$ cat src/rtl/mvau_pkg.sv
// Shared fold geometry for the MVAU weight-memory controller: default derivations, types, helpers.
package mvau_pkg;

    function automatic int clog2_min1(input int n);
        return (n <= 1) ? 1 : $clog2(n);
    endfunction

    localparam int SIMD         = 2;
    localparam int PE           = 2;
    localparam int MATRIX_W     = 8;
    localparam int MATRIX_H     = 4;
    localparam int SF           = MATRIX_W / SIMD;
    localparam int NF           = MATRIX_H / PE;
    localparam int WMEM_DEPTH   = SF * NF;
    localparam int WMEM_ADDR_BW = clog2_min1(WMEM_DEPTH);

    typedef logic [WMEM_ADDR_BW-1:0]   wmem_addr_t;
    typedef logic [clog2_min1(SF)-1:0] sf_cnt_t;
    typedef logic [clog2_min1(NF)-1:0] nf_cnt_t;

endpackage

$ cat src/rtl/mvau_fold_cnt.sv
// Two-level wrap counter: sf inner over SF folds, nf outer over NF folds; advances on en.
// Latency: counts and last flags are registered state, updated on the enabling edge.
// Backpressure: none of its own; the owner gates en.
module mvau_fold_cnt
    import mvau_pkg::*;
#(
    parameter  int SF    = 4,
    parameter  int NF    = 2,
    localparam int SF_BW = clog2_min1(SF),
    localparam int NF_BW = clog2_min1(NF)
) (
    input  logic             aclk,
    input  logic             aresetn,
    input  logic             en,
    input  logic             clr,
    output logic [SF_BW-1:0] sf,
    output logic [NF_BW-1:0] nf,
    output logic             sf_last,
    output logic             nf_last
);

    // With a bound of 1 the counter sits at 0 and its last flag stays high.
    assign sf_last = (sf == SF_BW'(SF - 1));
    assign nf_last = (nf == NF_BW'(NF - 1));

    always_ff @(posedge aclk or negedge aresetn) begin
        if (!aresetn) begin
            sf <= '0;
            nf <= '0;
        end else if (clr) begin
            sf <= '0;
            nf <= '0;
        end else if (en) begin
            if (sf_last) begin
                sf <= '0;
                nf <= nf_last ? '0 : nf + NF_BW'(1);
            end else begin
                sf <= sf + SF_BW'(1);
            end
        end
    end

endmodule

$ cat src/rtl/mvau_weight_mem_ctrl.sv
// Sequences weight-memory reads (addr nf*SF+sf), one per accepted input word, with tags aligned to data.
// Latency: word for an issued address is valid one cycle after issue; full rate when out_rdy stays high.
// Backpressure: stalls in_rdy while the output word is unaccepted and re-presents the held address.
module mvau_weight_mem_ctrl
    import mvau_pkg::*;
#(
    parameter  int SIMD         = 2,
    parameter  int PE           = 2,
    parameter  int MatrixW      = 8,
    parameter  int MatrixH      = 4,
    localparam int SF           = MatrixW / SIMD,
    localparam int NF           = MatrixH / PE,
    localparam int WMEM_DEPTH   = SF * NF,
    localparam int WMEM_ADDR_BW = clog2_min1(WMEM_DEPTH)
) (
    input  logic                    aclk,
    input  logic                    aresetn,
    input  logic                    clr,
    input  logic                    in_v,
    output logic                    in_rdy,
    output logic [WMEM_ADDR_BW-1:0] wmem_addr,
    output logic                    wmem_v,
    input  logic                    out_rdy,
    output logic                    sf_last,
    output logic                    nf_last,
    output logic                    vec_done
);

    localparam int SF_BW = clog2_min1(SF);
    localparam int NF_BW = clog2_min1(NF);

    logic [SF_BW-1:0]        sf;
    logic [NF_BW-1:0]        nf;
    logic                    cnt_sf_last;
    logic                    cnt_nf_last;
    logic                    issue;
    logic                    accept;
    logic [WMEM_ADDR_BW-1:0] fold_addr;
    logic [WMEM_ADDR_BW-1:0] hold_q;

    // aresetn in the issue term keeps in_rdy low for the whole reset window.
    assign issue     = aresetn & in_v & (~wmem_v | out_rdy) & ~clr;
    assign accept    = wmem_v & out_rdy;
    assign in_rdy    = issue;
    assign fold_addr = WMEM_ADDR_BW'(int'(nf) * SF + int'(sf));
    assign wmem_addr = issue ? fold_addr : hold_q;

    mvau_fold_cnt #(
        .SF (SF),
        .NF (NF)
    ) u_fold_cnt (
        .aclk    (aclk),
        .aresetn (aresetn),
        .en      (issue),
        .clr     (clr),
        .sf      (sf),
        .nf      (nf),
        .sf_last (cnt_sf_last),
        .nf_last (cnt_nf_last)
    );

    always_ff @(posedge aclk or negedge aresetn) begin
        if (!aresetn) begin
            hold_q   <= '0;
            wmem_v   <= 1'b0;
            sf_last  <= 1'b0;
            nf_last  <= 1'b0;
            vec_done <= 1'b0;
        end else if (clr) begin
            hold_q   <= '0;
            wmem_v   <= 1'b0;
            sf_last  <= 1'b0;
            nf_last  <= 1'b0;
            vec_done <= 1'b0;
        end else begin
            if (issue) begin
                hold_q  <= fold_addr;
                sf_last <= cnt_sf_last;
                nf_last <= cnt_nf_last;
            end
            wmem_v   <= issue | (wmem_v & ~out_rdy);
            vec_done <= accept & sf_last & nf_last;
        end
    end

    a_addr_range : assert property (@(posedge aclk) disable iff (!aresetn)
        int'(wmem_addr) < WMEM_DEPTH);

    // A stalled word must keep re-reading the same location.
    a_addr_hold : assert property (@(posedge aclk) disable iff (!aresetn)
        (wmem_v & ~out_rdy & ~in_v) |-> (wmem_addr == hold_q));

endmodule

$ cat config.mk
export PLATFORM = asap7
export DESIGN_NAME = mvau_weight_mem_ctrl
export DESIGN_NICKNAME = d
export VERILOG_FILES = /design/src/rtl/mvau_pkg.sv /design/src/rtl/mvau_fold_cnt.sv /design/src/rtl/mvau_weight_mem_ctrl.sv
export SDC_FILE = /design/constraint.sdc
export NUM_CORES = 1
export LEC_CHECK = 0
export ABC_AREA = 1
export BUFFER_PORTS_ARGS = -buffer_cell BUFx4_ASAP7_75t_R
export CORE_MARGIN = 2
export CORE_UTILIZATION = 50
export CORNER = BC
export CTS_BUF_LIST = BUFx2_ASAP7_75t_R BUFx4_ASAP7_75t_R BUFx8_ASAP7_75t_R
export DETAILED_ROUTE_END_ITERATION = 10
export MAX_ROUTING_LAYER = M5
export PLACE_DENSITY = 0.81
export SYNTH_ARGS = -nofsm -noshare
export SYNTH_HDL_FRONTEND = slang
export SYNTH_SLANG_ARGS = --single-unit
$ cat constraint.sdc
# times in ps, capacitances in fF
create_clock -name aclk -period 180 [get_ports aclk]
set_clock_uncertainty 20 [all_clocks]
set_input_delay 27 -clock aclk [delete_from_list [all_inputs] [get_ports aclk]]
set_output_delay 27 -clock aclk [all_outputs]
set_load 2 [all_outputs]
==> results by group, run 1 <==
GRT
  – Total track usage: 0.0440
  – Vias in the first global route: 613
  – Total overflow reported by the global router: 0
  – Global-route wire length before repair: 292 um
  – Largest net degree at the start of global routing: 10

Synthesis
  – Fraction of the yosys area taken by sequential cells: 0.417
  – Syn Std Cell Area: 9.10 sq um
  – Dominant combinational cell family by area after synthesis: simple AND/OR/NAND/NOR gates
  – Average footprint of a synthesized cell: 0.147 sq um
  – Mapped Cells: 62
  – Count of cell types in the netlist: 18
  – Xor and xnor fraction of the mapped netlist area: 0
  – Adder-cell share of the synthesized area: 0
  – Area contributors post-synth: DFFASRHQNx1_ASAP7_75t_R, OAI21x1_ASAP7_75t_R, NAND2x1_ASAP7_75t_R
  – Post-synthesis share of cell area spent on and, or, nand and nor gates: 0.260
  – Post-synthesis register bit count: 10
  – Synth top area share: 0.417
  – Largest area contributor in the netlist: DFFASRHQNx1_ASAP7_75t_R
  – Area fraction in compound gates after synthesis: 0.204
  – Number of warning messages in the yosys log: 1

Timing
  – Final-report max-slew violation count: 0
  – Minimum setup slack in the final design: -22.7 ps
  – Actual slew at the worst max-slew pin: 39.0 ps
  – Hold Fails Final Rpt: 0
  – Fin crit share: 1.13
  – Final sum of negative setup slack: -81.9 ps
  – Worst rel slew slack: 0.878
  – Max Freq: 4930 MHz
  – Final Hold Slack: 0.861 ps
  – # setup viols final: 4
  – Unrepaired setup endpoints after global routing: true
  – Post-layout minimum cycle time: 203 ps

Final layout
  – Fraction of final layout cells sized beyond drive strength 1: 0.400
  – Final design area excluding fillers: 12.9 sq um
  – Layout Area Growth over Synthesis: 42.1%
  – Antenna diodes: 0
  – Count of filler cells inserted in the layout: 83
  – Nets: 107
  – Most used cells in the layout excluding fill and tap cells: INVx1_ASAP7_75t_R, BUFx3_ASAP7_75t_R, DFFASRHQNx1_ASAP7_75t_R, TIEHIx1_ASAP7_75t_R, OAI21x1_ASAP7_75t_R

Detailed routing
  – Detailed Route WL: 165 um
  – M3 wire len: 80 um
  – Number of vias per cell after detailed routing: 4.84
  – Pre-antenna DRT Iters: 2
  – Routed length on M2: 59 um
  – Wire per inst: 1.27 um
  – Total DRC errors in the routed layout: 0
  – Total via count in the routed design: 629
  – Detailed Route Iter0 Violations: 29
  – M4 wirelength from detailed routing: 14 um
  – Final ANT Viol Nets: 0

Clock network
  – Insertion delay to the later sink of the worst-skew pair: 29 ps
  – H-tree lvl count: 1
  – Longest Clk Path Bufs: 2
  – CTS tree: done
  – Buffer cell driving the clock tree root: BUFx2_ASAP7_75t_R
  – Clk sink count: 10
  – Number of CTS-inserted buffers: 3
  – Clock slew seen by the registers of the worst setup and hold paths: 14 ps

Placed design
  – Placer congestion estimate: 0.569
  – Placement-stage worst setup slack: 2.02 ps
  – HPWL after detailed placement: 132 um
  – Post-detailed-placement cell area: 11.7 sq um
  – Number of buffers added on ports: 12

Critical path
  – Startpoint class of the critical path: flip-flop
  – Critical Path Start: wmem_v$_DFF_PN0_
  – Critical path fanouts, max: 3
  – Worst Path Class, Setup: reg -> out
  – Depth of the most critical reg-to-reg path: 6
  – Required time worst endpoint: 133 ps
  – Slowest cell delay on critical path: 54 ps
  – Worst Setup End Kind: primary output
  – Ordered cell list for the critical path: INVx3 > NAND2x2 > NAND2x2 > OAI21x1 > NAND2x1 > BUFx4f
  – Cell with the most instances on the worst path: NAND2x2_ASAP7_75t_R
  – Endpoint arrival time on the critical path: 156 ps
  – Reg2reg start: wmem_v$_DFF_PN0_
  – Setup slack, reg-to-reg: 8 ps
  – Slowest stage cell, crit path: DFFASRHQNx1_ASAP7_75t_R

Status
  – Outcome: finished, violations left
  – Violated checks: negative setup slack

Pwr
  – Internal power summed over all cells: 101 uW
  – Net switching power: 63.6 uW
  – Clk network pwr share: 0.305
  – Pwr per Cell Area: 12,700 mW/mm^2
  – Power after layout: 164 uW
  – Maximum resistive drop on vdd: 0.00375 V
  – Combinational share of power: 0.327
  – Net switching share of the total power: 0.387
  – Leakage power: 0.00715 uW
  – Flop pwr share: 0.369

Die
  – I/O pin cnt: 13
  – Die outline width: 8.27 um
  – Initial Utilization: 0.533
  – # rows: 15
  – Height of the chip: 8.27 um
  – Overall die area: 68.3 sq um
  – Area of the core region: 17.1 sq um

Flow run
  – Max cap viols: 0

Hold path
  – Worst min-delay path class: in -> async
worst paths after layout:
kind,to
max,wmem_addr[1]
min,hold_q[2]$_DFF_PN0_
max reg2reg,u_fold_cnt.nf$_DFFE_PN0P_
min reg2reg,nf_last$_DFFE_PN0P_
max in group asynchronous,wmem_v$_DFF_PN0_
min in group aclk,vec_done$_DFF_PN0_
per-layer routing:
| metal | up-vias | share of wire | track usage |
|---|---|---|---|
| M7 | - | 0 | - |
| M1 | 260 | - | - |
| M3 | 30 | 0.48 | 0.0621 |
| M5 | 0 | 0.067 | 0.0184 |
| M2 | 328 | 0.36 | 0.0696 |
| M6 | 0 | 0 | - |
| M4 | 11 | 0.085 | 0.0157 |
flip-flops by register name, indices dropped and copies added (netlist names):
register / flops
nf_last: 1
u_fold_cnt.sf: 2
sf_last: 1
vec_done: 1
u_fold_cnt.nf: 1
wmem_v: 1
hold_q: 3
final cells by class:
class | count | area, sq um | share of cell area
clock buffers | 3 | 0.219 | 0.0169
inverters | 14 | 0.787 | 0.0609
multi-input cells | 36 | 4.27 | 0.330
flip-flops and latches | 10 | 3.79 | 0.293
well taps | 30 | 0.875 | 0.0676
tie cells | 10 | 0.437 | 0.0338
repair buffers | 27 | 2.55 | 0.197
timing repair:
action | 4_1_cts | 5_1_grt
setup buffers | 5 | 3
hold buffers | 3 | 0
gates resized for setup | 5 | 0
pin swaps | 11 | 9
setup endpoints to repair | 4 | 4
hold endpoints to repair | 13 | 0
cell families (layout without fill, tap and decap cells):
logic type             after synthesis  after routing
AOI/OAI and AO/OA                   16             16
buffers and inverters               15             44
DFF                                 10             10
other                                1             10
and+or+nand+nor                     20             20
synthesized netlist by cell type (all sizes together):
cell,count
TIEHI,1
DFFASRHQN,10
NOR2,3
NAND3,4
AND2,1
NAND2,11
AOI21,4
BUF,1
OA21,1
AND5,1
AO21,1
OAI22,1
OAI21,9
INV,14
stage by stage:
step / util / cells
finish: 0.758 / 130
global route: 0.758 / 130
CTS: 0.743 / 127
detailed placement: 0.685 / 116
global placement: 0.685 / 116
floorplan: - / 71
power by group through the flow:
stage / registers, uW / clock network, uW / logic, uW
floorplan: 61.6 / 0 / 36.1
global placement: 61.7 / 0 / 48.6
detailed placement: 61.9 / 0 / 49.0
CTS: 60.6 / 50.1 / 52.9
global route: 60.8 / 53.3 / 56.5
finish: 60.6 / 50.1 / 53.7
worst max-delay path: cells and delay by family, from the launching register on:
| family | cells | cell delay, ps |
|---|---|---|
| DFF | 1 | 54 |
| and+or+nand+nor | 3 | 32 |
| buffers and inverters | 2 | 25 |
| AOI/OAI and AO/OA | 1 | 15 |
No activity file was read; power rests on OpenSTA's default activity.
==> inputs of run 2 (changes only) <==
- CTS_BUF_LIST: BUFx2_ASAP7_75t_R BUFx4_ASAP7_75t_R BUFx8_ASAP7_75t_R -> BUFx4_ASAP7_75t_R
==> run 2 against run 1 <==
The run still ends with negative setup slack unresolved; register-to-register slack hardly changed; clock-buffer cell count unchanged; wire length is 0.61% higher; clock power increased by 35%; maximum frequency is 2.7% lower.
==> results by group, run 2 (synthesized netlist as in run 1, its figures left out) <==
Status
  – Outcome: finished, violations left
  – Violated checks: negative setup slack

Pwr
  – Net switching power: 63.9 uW
  – Net switching share of the total power: 0.350
  – Internal power summed over all cells: 119 uW
  – Maximum resistive drop on vdd: 0.00418 V
  – Power after layout: 182 uW
  – Flop pwr share: 0.333
  – Leakage power: 0.00736 uW
  – Pwr per Cell Area: 13,900 mW/mm^2
  – Combinational share of power: 0.298
  – Clk network pwr share: 0.369

Flow run
  – Max cap viols: 0

Die
  – Initial Utilization: 0.533
  – Overall die area: 68.3 sq um
  – # rows: 15
  – Height of the chip: 8.27 um
  – I/O pin cnt: 13
  – Area of the core region: 17.1 sq um
  – Die outline width: 8.27 um

Critical path
  – Critical path fanouts, max: 3
  – Cell type group with the largest total delay on the critical path: flip-flops
  – Startpoint class of the critical path: flip-flop
  – Ordered cell list for the critical path: INVx3 > NAND2x2 > NAND2x2 > OAI21x1 > NAND2x1 > BUFx4f
  – Worst Path Class, Setup: reg -> out
  – Cell with the most instances on the worst path: NAND2x2_ASAP7_75t_R
  – Worst Setup End Kind: primary output
  – Required time worst endpoint: 133 ps
  – Crit path buffers/inverters: 2
  – Endpoint arrival time on the critical path: 161 ps
  – Slowest stage cell, crit path: DFFASRHQNx1_ASAP7_75t_R
  – Slowest cell delay on critical path: 53 ps

Final layout
  – Count of filler cells inserted in the layout: 84
  – Register name with the most flops: hold_q
  – Most used cells in the layout excluding fill and tap cells: INVx1_ASAP7_75t_R, BUFx3_ASAP7_75t_R, BUFx4_ASAP7_75t_R
  – Number of flip-flops in the largest register: 3
  – Antenna diodes: 0
  – Nets: 109
  – Layout Area Growth over Synthesis: 44.7%
  – Largest registers: hold_q x3, u_fold_cnt.sf x2
  – Number of standard cells in the layout, taps in and fillers out: 132
  – Fraction of final layout cells sized beyond drive strength 1: 0.412

Timing
  – # setup viols final: 4
  – Max Freq: 4800 MHz
  – Post-layout minimum cycle time: 208 ps
  – Actual slew at the worst max-slew pin: 40.1 ps
  – Final-report max-slew violation count: 0
  – Fin crit share: 1.16
  – Worst rel slew slack: 0.875
  – Minimum setup slack in the final design: -28.3 ps
  – Unrepaired setup endpoints after global routing: true
  – Hold Fails Final Rpt: 0

GRT
  – Largest net degree at the start of global routing: 10
  – Total overflow reported by the global router: 0
  – GRT Max-Usage Layer: M2
  – Total track usage: 0.0441
  – Vias in the first global route: 624
  – Grt M4 use: 0.0145
  – Global-route wire length before repair: 292 um
  – GR Layer Usage M2: 0.0691
  – Global routing M3 resource utilization: 0.0635

Detailed routing
  – M4 wirelength from detailed routing: 13 um
  – M3 wire len: 81 um
  – Pre-antenna DRT Iters: 2
  – Routed length on M2: 61 um
  – Final ANT Viol Nets: 0
  – Wire per inst: 1.26 um
  – Number of vias per cell after detailed routing: 4.90
  – Detailed Route Iter0 Violations: 28
  – Total via count in the routed design: 647
  – Total DRC errors in the routed layout: 0
  – Detailed Route WL: 166 um

Placed design
  – Placer congestion estimate: 0.569
  – HPWL after detailed placement: 132 um
  – Inst Count DP: 116
  – Number of buffers added on ports: 12

Clock network
  – Clk sink count: 10
  – Clock slew seen by the registers of the worst setup and hold paths: 11 ps
  – Buffer cell driving the clock tree root: BUFx4_ASAP7_75t_R
  – CTS tree: done
  – Number of CTS-inserted buffers: 3
  – H-tree lvl count: 1
  – Longest Clk Path Bufs: 2
  – Insertion delay to the later sink of the worst-skew pair: 35 ps

Hold path
  – Worst min-delay path class: in -> reg
==> run 2: cell count changes in the layout (fill, tap and decap cells not counted) <==
cell               change
BUFx2_ASAP7_75t_R      -1
BUFx4_ASAP7_75t_R      +3
==> run 2: area by class of cell <==
type | instances | area (sq um) | area share
inverter | 14 | 0.787 | 0.0598
tie | 10 | 0.437 | 0.0332
sequential | 10 | 3.79 | 0.288
tap | 30 | 0.875 | 0.0664
multi-input combinational | 36 | 4.27 | 0.324
clock buffer | 3 | 0.306 | 0.0233
timing repair buffer | 29 | 2.70 | 0.205
==> run 2: what timing repair did <==
action                                  4_1_cts  5_1_grt
hold endpoints to repair                     14        0
hold buffers                                  5        0
pin swaps                                    11        9
endpoints found under the setup margin        4        4
gates resized for setup                       5        0
setup buffers                                 5        3
==> run 2: worst min-delay path, cell delays in order <==
cell	delay, ps
BUFx2_ASAP7_75t_R	10
BUFx4_ASAP7_75t_R	25
AOI21x1_ASAP7_75t_R	8
==> run 2: worst paths after layout <==
path | startpoint | end | slack [ps] | cells after the start
hold / removal | clr | hold_q[1]$_DFF_PN0_ | 5 | 3
max in group asynchronous | aresetn | wmem_v$_DFF_PN0_ | 118 | 4
min in group asynchronous | aresetn | hold_q[2]$_DFF_PN0_ | 7 | 4
setup reg to reg | wmem_v$_DFF_PN0_ | u_fold_cnt.nf$_DFFE_PN0P_ | 8 | 6
hold reg to reg | nf_last$_DFFE_PN0P_ | nf_last$_DFFE_PN0P_ | 19 | 1
setup / recovery | wmem_v$_DFF_PN0_ | wmem_addr[1] | -28 | 6
==> run 2: power by group through the flow <==
stage	sequential [uW]	clock, uW	combinational [uW]
after floorplan	61.6	0	36.1
after global placement	61.7	0	48.6
after detailed placement	61.9	0	49.0
after CTS	60.7	67.9	53.4
after global routing	61.0	71.0	57.0
final	60.7	67.4	54.3
==> run 2: metrics by stage <==
step	setup TNS, ps	hold slack [ps]	setup slack (ps)	cell area, sq um	util
global placement	0	9.32	4.39	11.7	0.685
finish	-104	4.61	-28.3	13.2	0.772
floorplan	0	-9.90	19.6	9.49	-
global route	-125	4.60	-33.0	13.2	0.772
CTS	-111	3.95	-30.2	12.9	0.756
detailed placement	0	9.21	2.02	11.7	0.685
==> run 2: metal layers <==
metal	up-vias	part of all wire
M3	34	0.49
M1	264	-
M6	0	0
M4	11	0.078
M5	0	0.060
M7	-	0
M2	338	0.37
